--- config.mk ---
export PLATFORM = ihp-sg13g2
export DESIGN_NAME = alu_mul_seq_flat
export DESIGN_NICKNAME = d
export VERILOG_FILES = /design/src/rtl/alu_mul_seq_if.sv /design/src/rtl/alu_mul_seq.sv /design/src/flat_wrapper.sv
export SDC_FILE = /design/constraint.sdc
export NUM_CORES = 1
export LEC_CHECK = 0
export ABC_AREA = 1
export BUFFER_PORTS_ARGS = -buffer_cell sg13g2_buf_2
export CORE_MARGIN = 24
export CORE_UTILIZATION = 46
export CTS_CLUSTER_DIAMETER = 100
export DETAILED_ROUTE_END_ITERATION = 6
export PLACE_DENSITY = 0.77
export SYNTH_ARGS = -nofsm -noshare
export SYNTH_HDL_FRONTEND = slang
export SYNTH_SLANG_ARGS = --single-unit
--- constraint.sdc ---
create_clock -name clk -period 0.9 [get_ports clk]
set_clock_uncertainty 0.15 [all_clocks]
set_input_delay 0.135 -clock clk [delete_from_list [all_inputs] [get_ports clk]]
set_output_delay 0.135 -clock clk [all_outputs]
set_load 0.01 [all_outputs]
--- src/rtl/alu_mul_seq_if.sv ---
// Bus between the multiply sequencer and its environment: request/result handshake
// plus the borrowed alu operand/opcode lines and the alu's same-cycle response.
interface alu_mul_seq_if;
    logic        start;
    logic [15:0] opnd_a;
    logic [15:0] opnd_b;
    logic        ready;
    logic        done;
    logic [15:0] product;
    logic        ovf;
    logic [15:0] alu_A;
    logic [15:0] alu_B;
    logic [3:0]  alu_Op;
    logic [15:0] alu_Out;
    logic        alu_Cout;

    modport master (
        input  start, opnd_a, opnd_b, alu_Out, alu_Cout,
        output ready, done, product, ovf, alu_A, alu_B, alu_Op
    );

    modport slave (
        output start, opnd_a, opnd_b, alu_Out, alu_Cout,
        input  ready, done, product, ovf, alu_A, alu_B, alu_Op
    );
endinterface

--- src/rtl/alu_mul_seq.sv ---
// Multi-cycle unsigned 16x16->16 shift-and-add multiplier that owns no arithmetic:
// every add or shift is issued to an external alu and its result captured back.
module alu_mul_seq #(
    parameter logic [3:0] OP_ADD = 4'b0000,
    parameter logic [3:0] OP_SLL = 4'b0100
) (
    input  logic                clk,
    input  logic                rst,
    alu_mul_seq_if.master       bus
);

    localparam logic [1:0] S_IDLE = 2'd0;
    localparam logic [1:0] S_ADD  = 2'd1;
    localparam logic [1:0] S_SHL  = 2'd2;
    localparam logic [1:0] S_FIN  = 2'd3;

    logic [1:0]  state_q, state_d;
    logic [15:0] acc_q, acc_d;
    logic [15:0] mcand_q, mcand_d;
    logic [15:0] mplier_q, mplier_d;
    logic        ovf_q, ovf_d;

    logic [15:0] aluA, aluB;
    logic [3:0]  aluOp;
    logic [15:0] mplierShr;

    assign mplierShr = mplier_q >> 1;

    // Multiplier bits are consumed LSB first; a set bit costs an ADD before its SHL.
    always_comb begin
        state_d  = state_q;
        acc_d    = acc_q;
        mcand_d  = mcand_q;
        mplier_d = mplier_q;
        ovf_d    = ovf_q;
        aluA     = 16'd0;
        aluB     = 16'd0;
        aluOp    = OP_ADD;

        case (state_q)
            S_IDLE: begin
                if (bus.start) begin
                    acc_d    = 16'd0;
                    mcand_d  = bus.opnd_a;
                    mplier_d = bus.opnd_b;
                    ovf_d    = 1'b0;
                    if (bus.opnd_b == 16'd0) begin
                        state_d = S_FIN;
                    end else if (bus.opnd_b[0]) begin
                        state_d = S_ADD;
                    end else begin
                        state_d = S_SHL;
                    end
                end
            end

            S_ADD: begin
                aluA    = acc_q;
                aluB    = mcand_q;
                acc_d   = bus.alu_Out;
                ovf_d   = ovf_q | bus.alu_Cout;
                state_d = S_SHL;
            end

            S_SHL: begin
                aluOp    = OP_SLL;
                aluA     = mcand_q;
                aluB     = 16'd1;
                mcand_d  = bus.alu_Out;
                mplier_d = mplierShr;
                // A bit shifted out of the multiplicand still has a multiplier bit left to meet.
                if (mcand_q[15] && (mplierShr != 16'd0)) begin
                    ovf_d = 1'b1;
                end
                if (mplierShr == 16'd0) begin
                    state_d = S_FIN;
                end else if (mplier_q[1]) begin
                    state_d = S_ADD;
                end else begin
                    state_d = S_SHL;
                end
            end

            S_FIN: begin
                state_d = S_IDLE;
            end

            default: begin
                state_d = S_IDLE;
            end
        endcase
    end

    always_ff @(posedge clk) begin
        if (rst) begin
            state_q  <= S_IDLE;
            acc_q    <= 16'd0;
            mcand_q  <= 16'd0;
            mplier_q <= 16'd0;
            ovf_q    <= 1'b0;
        end else begin
            state_q  <= state_d;
            acc_q    <= acc_d;
            mcand_q  <= mcand_d;
            mplier_q <= mplier_d;
            ovf_q    <= ovf_d;
        end
    end

    assign bus.ready   = (state_q == S_IDLE);
    assign bus.done    = (state_q == S_FIN);
    assign bus.product = acc_q;
    assign bus.ovf     = ovf_q;
    assign bus.alu_A   = aluA;
    assign bus.alu_B   = aluB;
    assign bus.alu_Op  = aluOp;

endmodule

--- src/flat_wrapper.sv ---
// flat-port wrapper written by rule: the top's interface ports become plain ports
module alu_mul_seq_flat 
#(
    parameter logic [3:0] OP_ADD = 4'b0000,
    parameter logic [3:0] OP_SLL = 4'b0100
)
  (clk, rst, bus_start, bus_opnd_a, bus_opnd_b, bus_alu_Out, bus_alu_Cout, bus_ready, bus_done, bus_product, bus_ovf, bus_alu_A, bus_alu_B, bus_alu_Op);
  alu_mul_seq_if bus_i ();
  input  logic clk;
  input  logic rst;
  input wire logic [$bits(bus_i.start)-1:0] bus_start;
  input wire logic [$bits(bus_i.opnd_a)-1:0] bus_opnd_a;
  input wire logic [$bits(bus_i.opnd_b)-1:0] bus_opnd_b;
  input wire logic [$bits(bus_i.alu_Out)-1:0] bus_alu_Out;
  input wire logic [$bits(bus_i.alu_Cout)-1:0] bus_alu_Cout;
  output wire logic [$bits(bus_i.ready)-1:0] bus_ready;
  output wire logic [$bits(bus_i.done)-1:0] bus_done;
  output wire logic [$bits(bus_i.product)-1:0] bus_product;
  output wire logic [$bits(bus_i.ovf)-1:0] bus_ovf;
  output wire logic [$bits(bus_i.alu_A)-1:0] bus_alu_A;
  output wire logic [$bits(bus_i.alu_B)-1:0] bus_alu_B;
  output wire logic [$bits(bus_i.alu_Op)-1:0] bus_alu_Op;
  assign bus_i.start = bus_start;
  assign bus_i.opnd_a = bus_opnd_a;
  assign bus_i.opnd_b = bus_opnd_b;
  assign bus_i.alu_Out = bus_alu_Out;
  assign bus_i.alu_Cout = bus_alu_Cout;
  assign bus_ready = bus_i.ready;
  assign bus_done = bus_i.done;
  assign bus_product = bus_i.product;
  assign bus_ovf = bus_i.ovf;
  assign bus_alu_A = bus_i.alu_A;
  assign bus_alu_B = bus_i.alu_B;
  assign bus_alu_Op = bus_i.alu_Op;
  alu_mul_seq #(.OP_ADD(OP_ADD), .OP_SLL(OP_SLL)) u_core (.clk(clk), .rst(rst), .bus(bus_i));
endmodule
==> impl_metrics.toml, run 1 <==
[clock_tree]
clockBufferDepth = 2
clk_pin_slew_ns = 0.05
clock-sinks = 50
cts_buffers = 9
clock_latency_ns = 0.24
htreeDepth = 3
cts_tree = "built"
cts-root-buf = "buf_4"

[timing]
drv_slew = 0
rsz0062_at_grt = "yes"
setup_violations = 85
fin_crit_sh = 1.54
drv_fanout = 0
period_needed_ns = 1.39
setup_ws_ns = -0.490
final_hold_viol_count = 0
max_clock_freq_ghz = 0.719
worst_slew_pin_slew_ns = 0.186
relSlewSlack = 0.926
holdWs_ns = 0.00400

[synth]
ys_types = 20
ys_warn_count = 1
ys_ff_latch = 50
synthTopCellsByCount = "63 x a21oi_1, 50 x dfrbpq_1, 49 x o21ai_1, 42 x nor2_1, 42 x nor2b_1"
yosysSeqAreaShare = 0.478
syn-cell-area_mm2 = 0.00512
syn_inst = 364
synth_area_leaders = "dfrbpq_1 48%, a21oi_1 11%, o21ai_1 8.7%"
ys.flop_type = "dfrbpq_1"
avgSynthCellArea_um2 = 14.1
synth_most_common_cell = "a21oi_1"
synth_top_cell_area_share = 0.478
yosysTopAreaCell = "dfrbpq_1"

[power]
p_leak_uw = 0.212
peakVddDrop_mv = 7.56
cellPowerDensity_mw_per_mm2 = 673

[worst_hold_path]
hold-path-endpoint = "u_core.mcand_q[0]$_SDFFE_PP0P_"
hold_start = "bus_opnd_a[0]"
hold_class = "input port to register"
whs_path_depth = 4

[routing]
via_count = 3898
wl_um = 19900
drc = 0
viasPerCell = 6.00
antenna_left = 0
wire_per_inst_um = 30.6
drt_first_pass_iters = 4
dr.first_iter.drc_count = 412

[floorplanning]
dieArea_mm2 = 0.0236
die_w_um = 154
die_y_um = 154
start_util = 0.477
io_pins = 107
nWellTaps = 0
num_rows = 27
core-area_mm2 = 0.0107

[critical_path]
reg2reg_depth = 10
cp-start-kind = "register"
path_class = "register to output pin"
crit_path_end_kind = "output pin"
required_ns = 0.61
path_max_fanout = 7
r2r_start = "u_core.state_q[0]$_SDFFE_PP0P_"
worstReg2RegEnd = "u_core.state_q[0]$_SDFFE_PP0P_"
rrSetupSlack_ns = -0.40
cp_data_arrival_time_ns = 1.10

[placement]
dp_cells = 573
io_buffers = 103
dpl.hpwl_um = 11300
place_congestion = 0.557

[cells_and_area]
syn2layout_area_growth_pct = 80.7
multi_input_area_mm2 = 0.00250
layout.area.seq_mm2 = 0.00245
final_cells = 650
final_util = 0.863
num-fill-cells = 312
n_antenna_cell = 0
drive_gt1_frac = 0.402
fin_nets = 698

[flow_run]
maxCapViolCount = 0

[global_routing]
antenna_found_initial = 0
grt_pass1_wl_um = 25500
grt_max_degree = 9
track_usage = 0.0962
first_global_vias = 3548
grt-ovfl-total = 0

[status]
status = "finished, violations left"
violations = "negative setup slack"
layer usage:
| layer | wire [µm] | vias up | part of all wire | track usage |
|---|---|---|---|---|
| Metal5 | 8 | - | 0.00040 | 0 |
| Metal4 | 2370 | 4 | 0.12 | 0.0152 |
| Metal3 | 7200 | 313 | 0.36 | 0.127 |
| Metal2 | 10300 | 1823 | 0.52 | 0.260 |
| Metal1 | - | 1758 | - | - |
placed cells by master (no fill, tap or decap), drive strengths merged:
| master | Yosys | routed |
|---|---|---|
| buf | 30 | 234 |
| a21o | 1 | 1 |
| nand2b | 1 | 1 |
| nand3 | 5 | 5 |
| and3 | 2 | 2 |
| nor2 | 42 | 42 |
| nor2b | 42 | 42 |
| a21oi | 63 | 63 |
| o21ai | 49 | 49 |
| inv | 31 | 37 |
| tielo | 1 | 3 |
| dlygate4sd3 | 0 | 25 |
| nor3 | 1 | 1 |
| a22oi | 16 | 16 |
| tiehi | 1 | 50 |
| nand2 | 29 | 29 |
| dfrbpq | 50 | 50 |
cell type report:
class,instances,area share
repair buffers,250,0.385
multi-input cells,251,0.270
tie cells,53,0.0416
clock inverters,6,0.00353
flip-flops and latches,50,0.265
inverters,31,0.0204
clock buffers,9,0.0141
stage by stage:
stage / total power [µW] / cell area [µm²] / setup slack [ns] / setup TNS (ns)
floorplan: 3970 / 5640 / -0.0186 / -0.660
global placement: 4410 / 7050 / -0.139 / -7.40
detailed placement: 4450 / 7070 / -0.379 / -15.34
CTS: 5780 / 8550 / -0.412 / -19.99
global route: 6420 / 9260 / -0.574 / -33.19
finish: 6230 / 9260 / -0.490 / -28.66
worst max-delay path by stage:
stage	from	to	slack, ns	cells past startpoint
after floorplan	u_core.state_q[1]$_SDFFE_PP0P_	u_core.mcand_q[0]$_SDFFE_PP0P_	-0.02	7
after global placement	bus_start	u_core.mcand_q[9]$_SDFFE_PP0P_	-0.14	7
after detailed placement	u_core.state_q[1]$_SDFFE_PP0P_	u_core.mplier_q[8]$_SDFFE_PP0P_	-0.38	8
after CTS	u_core.state_q[1]$_SDFFE_PP0P_	bus_alu_A[0]	-0.41	8
after global routing	u_core.state_q[1]$_SDFFE_PP0P_	bus_alu_A[8]	-0.57	6
final	u_core.state_q[1]$_SDFFE_PP0P_	bus_alu_A[8]	-0.49	6
state kept, by name, indices dropped and copies added (netlist names):
name                cells
u_core.mcand_q         16
u_core.bus.ovf          1
u_core.state_q          2
u_core.bus.product     16
u_core.mplier_q        15
kinds of logic (layout without fill, tap and decap cells):
group | count (synthesis) | after routing | share of synthesized area
buffers and inverters | 61 | 296 | 0.0918
AO/OA/AOI/OAI | 129 | 129 | 0.235
flip-flops | 50 | 50 | 0.478
AND/OR/NAND/NOR | 122 | 122 | 0.192
other | 2 | 53 | 0.00283
power breakdown:
part | switching, µW | internal, µW
Sequential | 108 | 3250
Combinational | 856 | 1090
Clock | 539 | 390
Total | 1500 | 4720
critical path, cell delays in order (launching register included):
cell      delay [ns]
dfrbpq_2        0.21
buf_1           0.08
nor2_2          0.11
inv_4           0.09
buf_8           0.10
o21ai_1         0.14
buf_2           0.14
timing repair:
action                                  CTS  global route
hold endpoints to repair                 34             3
hold buffers                             22             3
setup buffers                            27            17
gates resized for setup                  90            87
endpoints found under the setup margin   85            86
pin swaps                                30            20
gates cloned                              0             0
(Power assumes the default switching activity.)
==> run 2: changes to the inputs <==
--- a/config.mk
+++ b/config.mk
@@ -11,6 +11,7 @@
 export CORE_UTILIZATION = 46
 export CTS_CLUSTER_DIAMETER = 100
 export DETAILED_ROUTE_END_ITERATION = 6
+export HOLD_SLACK_MARGIN = 0.12
 export PLACE_DENSITY = 0.77
 export SYNTH_ARGS = -nofsm -noshare
 export SYNTH_HDL_FRONTEND = slang
==> impl_metrics.toml, run 2 (synthesized netlist as in run 1, its figures left out) <==
[floorplanning]
die_y_um = 154
core-area_mm2 = 0.0107
die_w_um = 154
io_pins = 107
num_rows = 27
dieArea_mm2 = 0.0236
start_util = 0.477
nWellTaps = 0

[timing]
drv_slew = 0
period_needed_ns = 1.42
drv_fanout = 0
relSlewSlack = 0.923
rsz0062_at_grt = "yes"
worst_slew_pin_slew_ns = 0.193
setup_violations = 85
fin_crit_sh = 1.58
max_clock_freq_ghz = 0.703
setup_ws_ns = -0.523
final_hold_viol_count = 0

[power]
p_leak_uw = 0.197
cellPowerDensity_mw_per_mm2 = 660
totalPowerFinal_uw = 6340
peakVddDrop_mv = 10.7

[cells_and_area]
syn2layout_area_growth_pct = 87.6
final_cell_mix = "120 x buf_2, 58 x buf_1, 52 x dlygate4sd3_1, 50 x a21oi_1, 50 x tiehi"
fin_nets = 732
final_util = 0.895
fin_area_mm2 = 0.00961
layout.area.seq_mm2 = 0.00245
num-fill-cells = 279
multi_input_area_mm2 = 0.00241
final_common_cell = "buf_2"
drive_gt1_frac = 0.358
n_antenna_cell = 0

[clock_tree]
cts_buffers = 9
clock-sinks = 50
htreeDepth = 3
cts_tree = "built"
clk_pin_slew_ns = 0.06
clockBufferDepth = 2
cts-root-buf = "buf_4"
clock_latency_ns = 0.23

[critical_path]
rrSetupSlack_ns = -0.47
required_ns = 0.61
worstReg2RegEnd = "u_core.mplier_q[5]$_SDFFE_PP0P_"
cp-start-kind = "register"
r2r_start = "u_core.state_q[1]$_SDFFE_PP0P_"
path_max_fanout = 5
path_class = "register to output pin"
reg2reg_depth = 10
cp_data_arrival_time_ns = 1.14
crit_path_end_kind = "output pin"

[global_routing]
use_metal4 = 0.00942
antenna_found_initial = 0
track_usage = 0.102
grt_use_metal2 = 0.280
first_global_vias = 3755
top_usage_layer = "Metal2"
grt_pass1_wl_um = 27100
grt_max_degree = 9
use_metal3 = 0.136
grt-ovfl-total = 0

[worst_hold_path]
whs_path_depth = 5
hold-path-endpoint = "u_core.mplier_q[2]$_SDFFE_PP0P_"
hold_start = "bus_opnd_b[2]"
hold_class = "input port to register"

[routing]
drt_first_pass_iters = 5
drc = 0
wl_um = 22400
via_count = 4295
viasPerCell = 6.28
wire_per_inst_um = 32.7
antenna_left = 0
dr.first_iter.drc_count = 532

[placement]
io_buffers = 103
post_dp_cell_area_mm2 = 0.00707
place_congestion = 0.557
dpl.hpwl_um = 11300

[status]
violations = "negative setup slack"
status = "finished, violations left"

[flow_run]
maxCapViolCount = 0
==> run 2: layer usage <==
metal	share of wire	wire [µm]
Metal4	0.12	2650
Metal3	0.38	8380
Metal5	0.0026	58
Metal2	0.50	11300
==> run 2: what timing repair did <==
action / in CTS / in global routing
resized for setup: 90 / 63
setup buffers: 27 / 24
hold buffers: 52 / 0
endpoints found under the hold margin: 50 / 0
pin swaps: 30 / 12
setup endpoints to repair: 85 / 86
==> run 2: report_power, final <==
group / total (µW) / internal (µW) / switching (µW)
Sequential: 3360 / 3240 / 115
Clock: 964 / 391 / 573
Combinational: 2010 / 1130 / 882
==> run 2: per-stage QoR <==
step           instances  hold WS (ns)  setup slack [ns]  setup TNS, ns
4_1_cts              665         0.105            -0.412         -20.00
3_3_place_gp         571         0.168            -0.139          -7.40
6_report             684         0.138            -0.523         -31.19
2_1_floorplan        415         0.101           -0.0186         -0.660
3_5_place_dp         573         0.174            -0.379         -15.34
5_1_grt              684         0.135            -0.593         -36.27
==> run 2: layout make-up <==
type / instances / share of cell area
Clock buffer: 9 / 0.0136
Clock inverter: 6 / 0.00340
Inverter: 31 / 0.0195
Multi-Input combinational cell: 251 / 0.251
Sequential cell: 50 / 0.256
Tie cell: 53 / 0.0400
Timing Repair Buffer: 284 / 0.417
==> run 2: critical path, cell delays in order (launching register included) <==
cell,delay (ns)
dfrbpq_2,0.22
buf_1,0.09
nor2_2,0.10
inv_4,0.09
buf_16,0.09
buf_8,0.08
o21ai_1,0.12
buf_2,0.12
==> run 2: how the worst max path moves through the flow <==
stage | startpoint | endpoint | slack (ns) | cells past startpoint
after floorplan | u_core.state_q[1]$_SDFFE_PP0P_ | u_core.mcand_q[0]$_SDFFE_PP0P_ | -0.02 | 7
after global placement | bus_start | u_core.mcand_q[9]$_SDFFE_PP0P_ | -0.14 | 7
after detailed placement | u_core.state_q[1]$_SDFFE_PP0P_ | u_core.mplier_q[8]$_SDFFE_PP0P_ | -0.38 | 8
after CTS | u_core.state_q[1]$_SDFFE_PP0P_ | bus_alu_A[0] | -0.41 | 8
after global routing | u_core.state_q[1]$_SDFFE_PP0P_ | bus_alu_A[5] | -0.59 | 7
final | u_core.state_q[1]$_SDFFE_PP0P_ | bus_alu_A[5] | -0.52 | 7
==> run 3: changes to the inputs <==
--- a/config.mk
+++ b/config.mk
@@ -12,7 +12,7 @@
 export CTS_CLUSTER_DIAMETER = 100
 export DETAILED_ROUTE_END_ITERATION = 6
 export HOLD_SLACK_MARGIN = 0.12
-export PLACE_DENSITY = 0.77
+export PLACE_DENSITY = 0.86
 export SYNTH_ARGS = -nofsm -noshare
 export SYNTH_HDL_FRONTEND = slang
 export SYNTH_SLANG_ARGS = --single-unit
==> impl_metrics.toml, run 3 (synthesized netlist as in run 1, its figures left out) <==
[critical_path]
cp-start-kind = "register"
crit_path_end_kind = "output pin"
cpPeakStageDelay_ns = 0.21
critPathTopFamily = "buffers and inverters"
path_class = "register to output pin"
cpMaxStageDelayCell = "dfrbpq_2"
reg2reg_depth = 8
worst-path-buf-inv = 3
required_ns = 0.61
path_cells = "buf_1 -> nor2_2 -> buf_4 -> nand2_1 -> o21ai_1 -> buf_2"
path_max_fanout = 6
endpoint = "bus_alu_A[15]"
critPathLaunch = "u_core.state_q[1]$_SDFFE_PP0P_"
critical_path_cell_count = 6
worstReg2RegEnd = "u_core.mplier_q[1]$_SDFFE_PP0P_"
rrSetupSlack_ns = -0.37
r2r_start = "u_core.state_q[1]$_SDFFE_PP0P_"
cp_data_arrival_time_ns = 1.05

[clock_tree]
htreeDepth = 3
clk_pin_slew_ns = 0.06
cts_tree = "built"
ctsHoldBuffers = 49
clock-sinks = 50
cts-root-buf = "buf_4"
clockBufferDepth = 2
cts_buffers = 9
clock_latency_ns = 0.25

[routing]
drc = 0
dr.first_iter.drc_count = 494
wl_um = 21000
viasPerCell = 6.26
via_count = 4123
antenna_left = 0
wire_per_inst_um = 31.9
drt_first_pass_iters = 4

[timing]
fin_crit_sh = 1.48
rsz0062_at_grt = "yes"
period_needed_ns = 1.34
setup_violations = 85
final_hold_viol_count = 0
drv_slew = 0
relSlewSlack = 0.922
setup_ws_ns = -0.436
max_clock_freq_ghz = 0.749
drv_fanout = 0
worst_slew_pin_slew_ns = 0.196

[status]
violations = "negative setup slack"
status = "finished, violations left"

[global_routing]
antenna_found_initial = 0
grt_pass1_wl_um = 28300
track_usage = 0.108
grt_max_degree = 9
first_global_vias = 3746
grt-ovfl-total = 0

[power]
cellPowerDensity_mw_per_mm2 = 684
combPwrFrac = 0.284
p_leak_uw = 0.223
intPower_uw = 4550
pwr-share-clk = 0.160
sw_frac_of_total = 0.249
p_sw_uw = 1510
share_seq_of_total_power = 0.555
peakVddDrop_mv = 8.06

[placement]
io_buffers = 103
dpl.hpwl_um = 11600
place_congestion = 0.541
dp_cells = 573
post_dp_cell_area_mm2 = 0.00718

[floorplanning]
dieArea_mm2 = 0.0236
io_pins = 107
num_rows = 27
nWellTaps = 0
start_util = 0.477
die_w_um = 154
die_y_um = 154
core-area_mm2 = 0.0107

[cells_and_area]
final_cells = 659
num-fill-cells = 343
final_common_cell = "buf_2"
fin_area_mm2 = 0.00885
final_cell_mix = "122 x buf_2, 51 x buf_1, 50 x a21oi_1, 50 x tiehi"
drive_gt1_frac = 0.337
n_antenna_cell = 0
fin_nets = 707
syn2layout_area_growth_pct = 72.8

[flow_run]
maxCapViolCount = 0

[worst_hold_path]
hold_class = "input port to register"
==> run 3: cell count changes in the layout (fill, tap and decap cells not counted), sizes merged <==
cell / before / now
dlygate4sd3: 52 / 49
buf: 241 / 219
==> run 3: how the worst min path moves through the flow <==
stage,startpoint,endpoint,cells after the start
final,bus_opnd_b[6],u_core.mplier_q[6]$_SDFFE_PP0P_,5
after global routing,rst,u_core.mplier_q[7]$_SDFFE_PP0P_,4
after CTS,rst,u_core.mplier_q[7]$_SDFFE_PP0P_,4
after detailed placement,u_core.bus.product[3]$_SDFFE_PP0P_,u_core.bus.product[3]$_SDFFE_PP0P_,2
after global placement,u_core.bus.product[4]$_SDFFE_PP0P_,u_core.bus.product[4]$_SDFFE_PP0P_,2
after floorplan,bus_opnd_b[15],u_core.mplier_q[15]$_SDFFE_PP0P_,2
==> run 3: area by class of cell <==
type / count / area (µm²) / share of cell area
clock inverter: 6 / 32.7 / 0.00369
clock buffer: 9 / 131 / 0.0148
timing repair buffer: 259 / 3290 / 0.372
multi-input combinational: 251 / 2360 / 0.267
tie: 53 / 385 / 0.0435
sequential: 50 / 2460 / 0.278
inverter: 31 / 181 / 0.0205
==> run 3: per-layer routing <==
metal   vias up  GRT usage  routed length, µm
Metal3      406      0.131               7560
Metal2     1939      0.310              10400
Metal4        2     0.0129               3010
Metal5        -          0                 11
Metal1     1776          -                  -
==> run 3: worst min-delay path: stages <==
cell     delay (ns)
buf_2          0.06
buf_1          0.08
nor2b_1        0.08
a21oi_1        0.05
a21oi_1        0.06
==> run 3: power groups by stage <==
| stage | Clock (µW) | Sequential (µW) | Combinational [µW] |
|---|---|---|---|
| after floorplan | 0 | 3370 | 598 |
| after global placement | 0 | 3370 | 1100 |
| after detailed placement | 0 | 3380 | 1140 |
| after CTS | 915 | 3340 | 1440 |
| after global routing | 1060 | 3370 | 1820 |
| final | 971 | 3360 | 1720 |
==> run 3: per-stage QoR <==
| step | setup WS [ns] | util | setup TNS [ns] | hold slack (ns) | total power (µW) |
|---|---|---|---|---|---|
| 2_1_floorplan | -0.0186 | - | -0.660 | 0.101 | 3970 |
| 3_3_place_gp | -0.123 | 0.669 | -6.77 | 0.163 | 4470 |
| 3_5_place_dp | -0.175 | 0.669 | -10.49 | 0.165 | 4520 |
| 4_1_cts | -0.377 | 0.795 | -19.45 | 0.0617 | 5690 |
| 5_1_grt | -0.494 | 0.825 | -29.27 | 0.0863 | 6250 |
| 6_report | -0.436 | 0.825 | -25.45 | 0.102 | 6060 |
==> run 3: repair_timing <==
| item | in CTS | in global routing |
|---|---|---|
| pin swaps | 8 | 15 |
| endpoints found under the setup margin | 85 | 90 |
| gates resized for setup | 33 | 54 |
| setup buffers | 16 | 12 |
| endpoints found under the hold margin | 50 | 1 |
